**src/rtl/pu_ctrl_if.sv**
```systemverilog
// pu_ctrl_if: bundle of the run-control, operand-memory, pu and result-sink
// signals of one pu_ctrl instance.
//   start/busy/done          : run request and status towards layer control
//   op_addr/pu_en/pu_out     : operand-memory address, pu enable and pu result
//   res_valid/res_ready/     : result handshake towards the sink
//   res_addr/res_data
// Modports:
//   master : the controller side (pu_ctrl)
//   slave  : the environment side (layer control, memory, pu, sink)
interface pu_ctrl_if #(
    parameter int ADDR_W = 4
);
    logic              start;
    logic              busy;
    logic              done;
    logic [ADDR_W-1:0] op_addr;
    logic              pu_en;
    logic [31:0]       pu_out;
    logic              res_valid;
    logic              res_ready;
    logic [ADDR_W-1:0] res_addr;
    logic [31:0]       res_data;

    modport master (
        input  start, pu_out, res_ready,
        output busy, done, op_addr, pu_en, res_valid, res_addr, res_data
    );

    modport slave (
        output start, pu_out, res_ready,
        input  busy, done, op_addr, pu_en, res_valid, res_addr, res_data
    );
endinterface

```
**src/rtl/pu_ctrl.sv**
```systemverilog
// pu_ctrl: sequencer for one pu instance. On start it issues NEURONS operand
// sets, one per cycle, and returns each activated pu result to a sink over a
// valid/ready handshake, stalling the pu while the sink back-pressures.
// Ports:
//   clk        : rising-edge clock
//   rst        : asynchronous active-low reset, clears all state
//   bus        : pu_ctrl_if.master (start/busy/done, op_addr/pu_en/pu_out,
//                res_valid/res_ready/res_addr/res_data)
//   perf_stall : 16-bit saturating stall counter (only with PU_CTRL_PERF_EN)
// Optional feature macro: PU_CTRL_PERF_EN adds the perf_stall counter/port.
module pu_ctrl #(
    parameter int NEURONS = 4,
    parameter int ADDR_W  = 4
) (
    input  logic         clk,
    input  logic         rst,
    pu_ctrl_if.master    bus
`ifdef PU_CTRL_PERF_EN
    ,
    output logic [15:0]  perf_stall
`endif
);

    typedef enum logic [1:0] {
        ST_IDLE  = 2'd0,
        ST_RUN   = 2'd1,
        ST_DRAIN = 2'd2,
        ST_DONE  = 2'd3
    } state_t;

    localparam logic [ADDR_W-1:0] LAST_IDX = ADDR_W'(NEURONS - 1);

    state_t            state_r;
    state_t            state_nx_s;
    logic [ADDR_W-1:0] idx_r;
    logic [ADDR_W-1:0] res_addr_r;
    logic              res_valid_r;
    logic              busy_r;
    logic              done_r;
    logic              pu_en_s;
    logic              issue_s;
    logic              start_acc_s;
    logic              hshake_s;

    assign hshake_s = res_valid_r && bus.res_ready;

    // State register.
    always_ff @(posedge clk or negedge rst) begin
        if (!rst) begin
            state_r <= ST_IDLE;
        end else begin
            state_r <= state_nx_s;
        end
    end

    // Next-state decode plus issue/enable generation.
    always_comb begin
        state_nx_s  = state_r;
        pu_en_s     = 1'b0;
        issue_s     = 1'b0;
        start_acc_s = 1'b0;
        case (state_r)
            ST_IDLE: begin
                if (bus.start) begin
                    start_acc_s = 1'b1;
                    state_nx_s  = ST_RUN;
                end else begin
                    state_nx_s  = ST_IDLE;
                end
            end
            ST_RUN: begin
                // Issue whenever the result slot is free or being emptied
                // this cycle; otherwise the pu register must hold.
                pu_en_s = !res_valid_r || bus.res_ready;
                issue_s = pu_en_s;
                if (issue_s && (idx_r == LAST_IDX)) begin
                    state_nx_s = ST_DRAIN;
                end else begin
                    state_nx_s = ST_RUN;
                end
            end
            ST_DRAIN: begin
                if (hshake_s) begin
                    state_nx_s = ST_DONE;
                end else begin
                    state_nx_s = ST_DRAIN;
                end
            end
            ST_DONE: begin
                state_nx_s = ST_IDLE;
            end
            default: begin
                state_nx_s = ST_IDLE;
            end
        endcase
    end

    // Operand index, result slot and registered status flags.
    always_ff @(posedge clk or negedge rst) begin
        if (!rst) begin
            idx_r       <= {ADDR_W{1'b0}};
            res_addr_r  <= {ADDR_W{1'b0}};
            res_valid_r <= 1'b0;
            busy_r      <= 1'b0;
            done_r      <= 1'b0;
        end else begin
            // idx stops at the last index so NEURONS = 2^ADDR_W never wraps.
            if (start_acc_s) begin
                idx_r <= {ADDR_W{1'b0}};
            end else if (issue_s && (idx_r != LAST_IDX)) begin
                idx_r <= idx_r + {{(ADDR_W-1){1'b0}}, 1'b1};
            end else begin
                idx_r <= idx_r;
            end

            // An issue refills the slot even when it is emptied this cycle,
            // giving back-to-back results.
            if (issue_s) begin
                res_valid_r <= 1'b1;
                res_addr_r  <= idx_r;
            end else if (hshake_s) begin
                res_valid_r <= 1'b0;
                res_addr_r  <= res_addr_r;
            end else begin
                res_valid_r <= res_valid_r;
                res_addr_r  <= res_addr_r;
            end

            busy_r <= (state_nx_s != ST_IDLE);
            done_r <= (state_nx_s == ST_DONE);
        end
    end

    assign bus.busy      = busy_r;
    assign bus.done      = done_r;
    assign bus.op_addr   = idx_r;
    assign bus.pu_en     = pu_en_s;
    assign bus.res_valid = res_valid_r;
    assign bus.res_addr  = res_addr_r;
    assign bus.res_data  = bus.pu_out;

`ifdef PU_CTRL_PERF_EN
    logic [15:0] perf_r;

    // Saturating count of cycles the sink holds off a pending result.
    always_ff @(posedge clk or negedge rst) begin
        if (!rst) begin
            perf_r <= 16'd0;
        end else if (start_acc_s) begin
            perf_r <= 16'd0;
        end else if (((state_r == ST_RUN) || (state_r == ST_DRAIN)) &&
                     res_valid_r && !bus.res_ready && (perf_r != 16'hFFFF)) begin
            perf_r <= perf_r + 16'd1;
        end else begin
            perf_r <= perf_r;
        end
    end

    assign perf_stall = perf_r;
`endif

endmodule

```
**src/flat_wrapper.sv**
```systemverilog
// flat-port wrapper written by rule: the top's interface ports become plain ports
module pu_ctrl_flat 
#(
    parameter int NEURONS = 4,
    parameter int ADDR_W  = 4
)
  (clk, rst, bus_start, bus_pu_out, bus_res_ready, bus_busy, bus_done, bus_op_addr, bus_pu_en, bus_res_valid, bus_res_addr, bus_res_data);
  pu_ctrl_if #(.ADDR_W(ADDR_W)) bus_i ();
  input  logic clk;
  input  logic rst;
  input wire logic [$bits(bus_i.start)-1:0] bus_start;
  input wire logic [$bits(bus_i.pu_out)-1:0] bus_pu_out;
  input wire logic [$bits(bus_i.res_ready)-1:0] bus_res_ready;
  output wire logic [$bits(bus_i.busy)-1:0] bus_busy;
  output wire logic [$bits(bus_i.done)-1:0] bus_done;
  output wire logic [$bits(bus_i.op_addr)-1:0] bus_op_addr;
  output wire logic [$bits(bus_i.pu_en)-1:0] bus_pu_en;
  output wire logic [$bits(bus_i.res_valid)-1:0] bus_res_valid;
  output wire logic [$bits(bus_i.res_addr)-1:0] bus_res_addr;
  output wire logic [$bits(bus_i.res_data)-1:0] bus_res_data;
  assign bus_i.start = bus_start;
  assign bus_i.pu_out = bus_pu_out;
  assign bus_i.res_ready = bus_res_ready;
  assign bus_busy = bus_i.busy;
  assign bus_done = bus_i.done;
  assign bus_op_addr = bus_i.op_addr;
  assign bus_pu_en = bus_i.pu_en;
  assign bus_res_valid = bus_i.res_valid;
  assign bus_res_addr = bus_i.res_addr;
  assign bus_res_data = bus_i.res_data;
  pu_ctrl #(.NEURONS(NEURONS), .ADDR_W(ADDR_W)) u_core (.clk(clk), .rst(rst), .bus(bus_i));
endmodule
```
**config.mk**
```make
export PLATFORM = asap7
export DESIGN_NAME = pu_ctrl_flat
export DESIGN_NICKNAME = d
export VERILOG_FILES = /design/src/rtl/pu_ctrl_if.sv /design/src/rtl/pu_ctrl.sv /design/src/flat_wrapper.sv
export SDC_FILE = /design/constraint.sdc
export NUM_CORES = 1
export LEC_CHECK = 0
export ABC_CLOCK_PERIOD_IN_PS = 230
export BUFFER_PORTS_ARGS = -buffer_cell BUFx4_ASAP7_75t_R
export CAP_MARGIN = 20
export CORE_MARGIN = 1.2
export CORE_UTILIZATION = 41
export CORNER = TC
export CTS_BUF_LIST = BUFx8_ASAP7_75t_R
export DETAILED_ROUTE_END_ITERATION = 16
export PLACE_DENSITY_LB_ADDON = 0.2
export SYNTH_ARGS = -nofsm -noshare
export SYNTH_HDL_FRONTEND = slang
export SYNTH_SLANG_ARGS = --single-unit
export TNS_END_PERCENT = 5
```
**constraint.sdc**
```tcl
# times in ps, capacitances in fF
create_clock -name clk -period 230 [get_ports clk]
set_input_delay 23 -clock clk [delete_from_list [all_inputs] [get_ports clk]]
set_output_delay 23 -clock clk [all_outputs]
set_load 2 [all_outputs]
```
==> impl_metrics.toml, run 1 <==
[status]
status = "finished clean"

[detailed_routing]
num_vias = 806
postRouteWirelength_um = 192
drtIter0Drc = 5
ant_nets = 0
viasPerCell = 5.64
wl_per_cell_um = 1.34
drt-pass1-iter-count = 2
drc = 0

[yosys]
ys_seq_area_frac = 0.404
syn_avg_cell_area_um2 = 0.118
yosysMostFrequentCell = "BUFx2"
netlist_instances = 103
netlist_top_cells_count = "34 x BUFx2, 14 x INVx1, 13 x DFFASRHQNx1"
synth_top_area_share = 0.404
synth_area_leader_cell = "DFFASRHQNx1"
yosysWarnings = 1
synth-async-reset-ratio = 1.00
synth.ff_latch_count = 13
yosysUniqueCellTypes = 26
synth_area_leaders = "DFFASRHQNx1 40%, BUFx2 20%, INVx1 5.0%, NAND2x1 4.3%, OA21x2 4.2%"
ys_dominant_reg_cell = "DFFASRHQNx1"
synthesis.area_um2 = 12.2

[timing]
grt_setup_unrepaired = "false"
setup_viol = 0
tns_ps = 0
skew_ps = 1.03
report.final.slew_viol_count = 0
finalHoldViolations = 0
finalCriticalPeriod_ps = 224
max_freq_mhz = 4470
slew_headroom = 0.789
worstMarginPinSlew_ps = 67.5
finalCritPeriodShare = 0.972

[finish]
area_growth_pct = 13.1
drive_above_1_share = 0.371
insertedDiodeCount = 0
fin_area_um2 = 13.8
final_nets = 142
fin_util = 0.498
stdcell_count = 143

[critical_path]
path_class = "flop to primary output"
r2r_cells = 6
reg2reg_from = "u_core.bus.res_valid$_DFFE_PN0P_"
cp_data_required_time_ps = 207
critPathCaptureType = "primary output"
startpoint = "u_core.bus.res_valid$_DFFE_PN0P_"
cp-start-kind = "flop"
cp_max_fo = 3
cp_slowest_cell = "DFFASRHQNx1"
critical_path.cell_chain = "NOR2x1 > OR3x2 > INVx4 > BUFx4"
arrival_ps = 201
slowest_delay_ps = 61

[clock_tree]
cts_tree = "built"
clockBufferDepth = 2
clk_latency_ps = 43
numClockSinks = 13
numCtsBuffers = 3
htreeDepth = 1
clk_pin_slew_ps = 12
ctsRootBufferMaster = "BUFx8"

[power]
clock_power_share = 0.159
p_total_w = 0.000428
peakVddDrop_uv = 12400
p_switching_w = 0.000152
power_frac_seq = 0.319
power_frac_comb = 0.522
powerDensity_mw_per_mm2 = 31000
p_sw_frac = 0.356
leakagePower_nw = 10.0
p_int_w = 0.000275

[die]
core_area_um2 = 27.7
die_area_um2 = 61.7
die_h_um = 7.86
rows = 19
initial_core_util = 0.441
dieWidth_um = 7.86
ioPinCount = 80

[global_route]
grt_pass1_vias = 733
gr-total-overflow = 0
globalRouteTotalUtil = 0.0423
grt_first_pass_wirelength_um = 323
grt_max_degree = 14

[placed_design]
place_congestion = 0.452
place_area_um2 = 12.8
dpl.hpwl_um = 148
io_buffers = 15
dp.cells = 135

[min_path]
hp-class = "input port to flop"
hold_path.startpoint = "bus_res_ready"
hold_path_depth = 2

[run]
maxCapViolCount = 0
-- routing by layer --
metal	routed length [um]	vias to the layer above	global-route usage
M1	-	282	-
M2	63	407	0.0799
M3	80	49	0.0755
M4	27	62	0.0241
M5	20	6	0.0311
M6	0	0	0.00105
M7	0	-	0
-- worst paths after layout --
path	to	slack [ps]
min in group asynchronous	u_core.bus.res_addr[0]$_DFFE_PN0P_	21
min	u_core.bus.done$_DFF_PN0_	9
max in group asynchronous	u_core.state_r[1]$_DFF_PN0_	195
max	bus_pu_en	6
max reg2reg	u_core.bus.op_addr[2]$_DFFE_PN0P_	9
min reg2reg	u_core.bus.res_addr[3]$_DFFE_PN0P_	72
-- critical path: cells and delay by family (launching register included) --
family	cells	cell delay [ps]
DFF	1	61
buffers and inverters	2	36
and+or+nand+nor	2	61
-- cell type report --
type	count	area [um2]
Fill cell	173	13.9
Sequential cell	13	4.93
Multi-Input combinational cell	37	3.65
Timing Repair Buffer	22	2.23
Tap cell	38	1.11
Inverter	16	0.758
Tie cell	13	0.569
Clock buffer	3	0.525
Clock inverter	1	0.0437
-- logic make-up (layout without fill, tap and decap cells) --
| group | Yosys count | after routing | synth area share |
|---|---|---|---|
| other | 1 | 13 | 0.00358 |
| AO/OA/AOI/OAI | 15 | 15 | 0.134 |
| AND/OR/NAND/NOR | 22 | 22 | 0.165 |
| flip-flops | 13 | 13 | 0.404 |
| buffers and inverters | 52 | 42 | 0.294 |
-- repair_timing --
| item | CTS | global route |
|---|---|---|
| gates resized for setup | 0 | 0 |
| setup buffers | 2 | 0 |
| pin swaps | 0 | 1 |
| hold endpoints to repair | 13 | 0 |
| hold buffers | 2 | 0 |
| setup endpoints to repair | 1 | 1 |
-- flip-flops by register name, indices dropped and copies added (netlist names) --
register              count
u_core.bus.busy           1
u_core.bus.done           1
u_core.bus.op_addr        4
u_core.bus.res_addr       4
u_core.bus.res_valid      1
u_core.state_r            2
-- power by group through the flow --
stage	Combinational [W]	Sequential, W	Clock, W
floorplan	0.000183	0.000126	0
global placement	0.000208	0.000138	0
detailed placement	0.000209	0.000138	0
CTS	0.000225	0.000137	0.0000685
global route	0.000237	0.000139	0.0000716
finish	0.000223	0.000136	0.0000678
-- stage by stage --
step,hold slack [ps],worst slack [ps]
after global placement,29.0,18.5
after floorplan,1.84,13.3
after CTS,8.18,4.29
after global routing,8.37,1.23
final,8.54,6.43
after detailed placement,29.1,14.2
-- placed cells by master, fill, tap and decap left out --
cell and n:
AND2x2 2, OAI21x1 1, AOI211x1 1, BUFx3 3, AO21x1 4, DFFASRHQNx1 13
AND3x2 1, NOR2x1 2, BUFx6f 2, AO32x2 1, OR4x1 1, AND4x1 1
INVx1 15, INVx2 1, BUFx4 15, TIEHIx1 13, AOI21x1 1, BUFx2 2
AND3x1 4, OA21x2 5, NAND2x1 6, OR4x2 1, INVx4 1, AO32x1 1
OR3x2 1, OR3x1 3, OA211x2 1, BUFx8 3
(Power assumes the default switching activity.)
==> run 2, diff against run 1 <==
--- a/config.mk
+++ b/config.mk
@@ -5,7 +5,7 @@
 export SDC_FILE = /design/constraint.sdc
 export NUM_CORES = 1
 export LEC_CHECK = 0
-export ABC_CLOCK_PERIOD_IN_PS = 230
+export ABC_CLOCK_PERIOD_IN_PS = 240
 export BUFFER_PORTS_ARGS = -buffer_cell BUFx4_ASAP7_75t_R
 export CAP_MARGIN = 20
 export CORE_MARGIN = 1.2
==> constraint.sdc (replaced) <==
# times in ps, capacitances in fF
create_clock -name clk -period 240 [get_ports clk]
set_input_delay 24 -clock clk [delete_from_list [all_inputs] [get_ports clk]]
set_output_delay 24 -clock clk [all_outputs]
set_load 2 [all_outputs]
==> run 2 against run 1 <==
Effect of this change:
- setup slack better by 0.24 ps
- design area down 0.32%
- combinational power down 7%
==> impl_metrics.toml, run 2 (synthesis gave the netlist of run 1 again) <==
[status]
status = "finished clean"

[die]
dieWidth_um = 7.86
rows = 19
ioPinCount = 80
core_area_um2 = 27.7
die_area_um2 = 61.7
die_h_um = 7.86
initial_core_util = 0.441

[clock_tree]
cts_resized = 0
cts_tree = "built"
clk_pin_slew_ps = 12
numCtsBuffers = 3
ctsRootBufferMaster = "BUFx8"
clk_latency_ps = 43
htreeDepth = 1
clockBufferDepth = 2
numClockSinks = 13

[timing]
finalCriticalPeriod_ps = 233
tns_ps = 0
grt_setup_unrepaired = "false"
whs_ps = 9.16
skew_ps = 1.02
max_freq_mhz = 4290
slew_headroom = 0.791
report.final.slew_viol_count = 0
setup_ws_ps = 6.68
worstMarginPinSlew_ps = 67.0
finalCritPeriodShare = 0.972
finalHoldViolations = 0
setup_viol = 0

[run]
maxCapViolCount = 0

[critical_path]
regToRegSetupSlack_ps = 7
cp_data_required_time_ps = 266
path_class = "flop to flop"
cp-start-kind = "flop"
cp_max_fo = 8
arrival_ps = 259
critPathCaptureType = "flop"

[global_route]
globalRouteTotalUtil = 0.0412
gr-total-overflow = 0
grt_first_pass_wirelength_um = 306
grt_max_degree = 13
grt_pass1_vias = 698

[min_path]
hp-class = "input port to flop"

[power]
p_int_w = 0.000259
p_switching_w = 0.000143
powerDensity_mw_per_mm2 = 29200
power_frac_comb = 0.516
p_sw_frac = 0.356
leakagePower_nw = 9.86
power_frac_seq = 0.324
clock_power_share = 0.159
peakVddDrop_uv = 11900

[finish]
layout_common_cells = "15 x INVx1, 15 x BUFx4, 13 x DFFASRHQNx1, 13 x TIEHIx1, 6 x NAND2x1"
fin_area_um2 = 13.8
drive_above_1_share = 0.377
fill_cells = 161
final_nets = 143
insertedDiodeCount = 0
multiInputGateArea_um2 = 3.65
area_growth_pct = 12.8
seqCellArea_um2 = 4.93

[detailed_routing]
wl_per_cell_um = 1.28
drc = 0
viasPerCell = 5.35
drt-pass1-iter-count = 2
num_vias = 771
postRouteWirelength_um = 185
ant_nets = 0
drtIter0Drc = 10

[placed_design]
dpl.hpwl_um = 147
place_area_um2 = 12.7
place_congestion = 0.453
dp_slack_ps = 19.0
io_buffers = 15
-- run 2: cell types whose count changed in the layout (fill, tap and decap cells not counted), sizes merged --
cell,previous run,this run
BUF,25,26
-- run 2: area by class of cell --
| class | instances | area share |
|---|---|---|
| multi-input combinational | 37 | 0.265 |
| inverter | 16 | 0.0551 |
| sequential | 13 | 0.358 |
| timing repair buffer | 23 | 0.159 |
| tie | 13 | 0.0413 |
| clock inverter | 1 | 0.00318 |
| clock buffer | 3 | 0.0381 |
| tap | 38 | 0.0805 |
-- run 2: worst paths after layout --
kind / depth (start not counted) / startpoint / end
max: 6 / u_core.bus.res_valid$_DFFE_PN0P_ / u_core.bus.op_addr[2]$_DFFE_PN0P_
min: 2 / bus_res_ready / u_core.bus.done$_DFF_PN0_
max reg2reg: 6 / u_core.bus.res_valid$_DFFE_PN0P_ / u_core.bus.op_addr[2]$_DFFE_PN0P_
min reg2reg: 2 / u_core.bus.res_addr[2]$_DFFE_PN0P_ / u_core.bus.res_addr[2]$_DFFE_PN0P_
max in group asynchronous: 4 / rst / u_core.bus.busy$_DFF_PN0_
min in group asynchronous: 3 / rst / u_core.bus.done$_DFF_PN0_
-- run 2: routing by layer --
layer,up-vias,wire length (um),GRT usage
M7,-,0,0
M6,0,0,0.00105
M5,4,21,0.0346
M4,65,21,0.0234
M3,35,76,0.0697
M2,383,65,0.0786
M1,284,-,-
-- run 2: metrics by stage --
stage	std cells	utilization	power (W)
6_report	144	0.497	0.000402
5_1_grt	144	0.497	0.000422
4_1_cts	144	0.497	0.000406
3_5_place_dp	134	0.459	0.000329
3_3_place_gp	134	0.459	0.000328
2_1_floorplan	115	-	0.000296
-- run 2: repair_timing --
action                                  in CTS  in global routing
setup buffers                                3                  0
endpoints found under the setup margin       1                  0
hold buffers                                 3                  0
hold endpoints to repair                    13                  0
-- run 2: power by group through the flow --
stage | Combinational (W) | Clock [W] | Sequential (W)
final | 0.000208 | 0.0000640 | 0.000130
after floorplan | 0.000175 | 0 | 0.000121
after global routing | 0.000220 | 0.0000684 | 0.000133
after CTS | 0.000210 | 0.0000652 | 0.000131
after global placement | 0.000196 | 0 | 0.000132
after detailed placement | 0.000197 | 0 | 0.000132
-- run 2: worst max-delay path: stages (launching register included) --
cell         delay (ps)
DFFASRHQNx1          60
NOR2x1               18
OR3x2                49
INVx4                11
BUFx3                24
AND4x1               32
OA21x2               22
==> run 3, diff against run 2 <==
--- a/config.mk
+++ b/config.mk
@@ -13,7 +13,7 @@
 export CORNER = TC
 export CTS_BUF_LIST = BUFx8_ASAP7_75t_R
 export DETAILED_ROUTE_END_ITERATION = 16
-export PLACE_DENSITY_LB_ADDON = 0.2
+export PLACE_DENSITY = 0.78
 export SYNTH_ARGS = -nofsm -noshare
 export SYNTH_HDL_FRONTEND = slang
 export SYNTH_SLANG_ARGS = --single-unit
==> run 3 against run 2 <==
Effect of this change:
- global-route usage rose by 0.60 points
- clock power rose by 3%
- critical path depth fell by 2
- setup slack improved by 0.61 ps
- core utilization rose by 0.37 points
- sequential share of layout area fell by 0.26 points
- non-clock buffer count rose by 1
- maximum frequency rose by 0.26%
- register-to-register slack improved by 8 ps
- combinational power rose by 4%
==> impl_metrics.toml, run 3 (synthesis gave the netlist of run 1 again) <==
[status]
status = "finished clean"

[clock_tree]
clk_pin_slew_ps = 12
clockBufferDepth = 2
htreeDepth = 1
cts_tree = "built"
ctsRootBufferMaster = "BUFx8"
numClockSinks = 13
numCtsBuffers = 3
clk_latency_ps = 43
cts_resized = 0

[power]
p_sw_frac = 0.360
p_total_w = 0.000413
peakVddDrop_uv = 10700
power_frac_seq = 0.317
powerDensity_mw_per_mm2 = 29800
p_int_w = 0.000264
power_frac_comb = 0.523
leakagePower_nw = 10.0
p_switching_w = 0.000149
clock_power_share = 0.159

[detailed_routing]
wl_m2_um = 57
drt-pass1-iter-count = 2
drtIter0Drc = 6
drc = 0
ant_nets = 0
m4WireLength_um = 38
viasPerCell = 5.66
postRouteWirelength_um = 215
wl_m3_um = 91
num_vias = 821
wl_per_cell_um = 1.48

[global_route]
grt_first_pass_wirelength_um = 348
gr-total-overflow = 0
grt_max_degree = 14
globalRouteTotalUtil = 0.0471
grt_pass1_vias = 772

[placed_design]
place_congestion = 0.481
io_buffers = 15
place_area_um2 = 12.8
dpl.hpwl_um = 173

[die]
die_h_um = 7.86
rows = 19
core_area_um2 = 27.7
ioPinCount = 80
die_area_um2 = 61.7
initial_core_util = 0.441
dieWidth_um = 7.86

[finish]
layout_common_cells = "15 x INVx1, 15 x BUFx4, 13 x DFFASRHQNx1, 13 x TIEHIx1, 7 x BUFx3"
drive_above_1_share = 0.383
fin_util = 0.501
insertedDiodeCount = 0
final_nets = 144
area_growth_pct = 13.6
fin_area_um2 = 13.9

[timing]
finalCriticalPeriod_ps = 233
setup_viol = 0
max_freq_mhz = 4300
finalCritPeriodShare = 0.970
slew_headroom = 0.787
skew_ps = 1.39
worstMarginPinSlew_ps = 68.1
report.final.slew_viol_count = 0
finalHoldViolations = 0

[critical_path]
critical_path.cell_chain = "NOR2x1 > OR3x2 > INVx4 > BUFx4"
cp_slowest_cell = "DFFASRHQNx1"
slowest_delay_ps = 61
cp-start-kind = "flop"
path_class = "flop to primary output"
cp_data_required_time_ps = 216
arrival_ps = 209
critPathCaptureType = "primary output"
cp_max_fo = 5

[run]
maxCapViolCount = 0

[min_path]
hp-class = "input port to flop"
==> run 3: layer usage <==
metal  vias to the layer above  track usage  share of wire
M5                           8       0.0417           0.12
M7                           -            0              0
M2                         412       0.0760           0.27
M1                         286            -              -
M4                          60       0.0386           0.18
M6                           0      0.00314              0
M3                          55       0.0802           0.42
==> run 3: metrics by stage <==
| stage | TNS, ps | worst slack (ps) | instances | hold WS (ps) |
|---|---|---|---|---|
| after floorplan | 0 | 23.3 | 115 | 2.84 |
| after global placement | 0 | 30.9 | 135 | 29.6 |
| after detailed placement | 0 | 26.5 | 135 | 30.0 |
| after CTS | 0 | 0.835 | 141 | 9.35 |
| after global routing | -0.930 | -0.930 | 145 | 9.07 |
| final | 0 | 7.28 | 145 | 10.1 |
==> run 3: repair_timing <==
item                                    in CTS  in global routing
hold buffers                                 2                  0
setup buffers                                0                  4
pin swaps                                    1                  2
endpoints found under the setup margin       1                  1
gates cloned                                 0                  0
endpoints found under the hold margin       13                  0
==> run 3: cell type report <==
class / instances / area, um2
sequential: 13 / 4.93
multi-input combinational: 37 / 3.65
clock inverter: 1 / 0.0437
clock buffer: 3 / 0.525
timing repair buffer: 24 / 2.29
inverter: 16 / 0.758
fill: 132 / 13.8
tap: 38 / 1.11
tie: 13 / 0.569
==> run 3: worst max-delay path, delay by kind of cell, from the launching register on <==
| kind | cells | cell delay (ps) |
|---|---|---|
| buffers and inverters | 2 | 41 |
| AND/OR/NAND/NOR | 2 | 63 |
| flip-flops | 1 | 61 |
==> run 3: final timing paths <==
kind | start | endpoint | slack (ps) | cells after the start
worst max-delay path | u_core.bus.res_valid$_DFFE_PN0P_ | bus_pu_en | 7 | 4
worst min-delay path | bus_res_ready | u_core.bus.done$_DFF_PN0_ | 10 | 2
worst max register to register | u_core.bus.res_valid$_DFFE_PN0P_ | u_core.bus.res_addr[1]$_DFFE_PN0P_ | 15 | 6
worst min register to register | u_core.bus.res_addr[2]$_DFFE_PN0P_ | u_core.bus.res_addr[2]$_DFFE_PN0P_ | 72 | 2
max in group asynchronous | rst | u_core.state_r[0]$_DFF_PN0_ | 204 | 3
min in group asynchronous | rst | u_core.bus.op_addr[0]$_DFFE_PN0P_ | 21 | 3
==> run 3: power groups by stage <==
stage	Combinational (W)	Sequential, W	Clock, W
2_1_floorplan	0.000175	0.000121	0
3_3_place_gp	0.000199	0.000132	0
3_5_place_dp	0.000202	0.000133	0
4_1_cts	0.000203	0.000131	0.0000666
5_1_grt	0.000228	0.000134	0.0000699
6_report	0.000216	0.000131	0.0000657
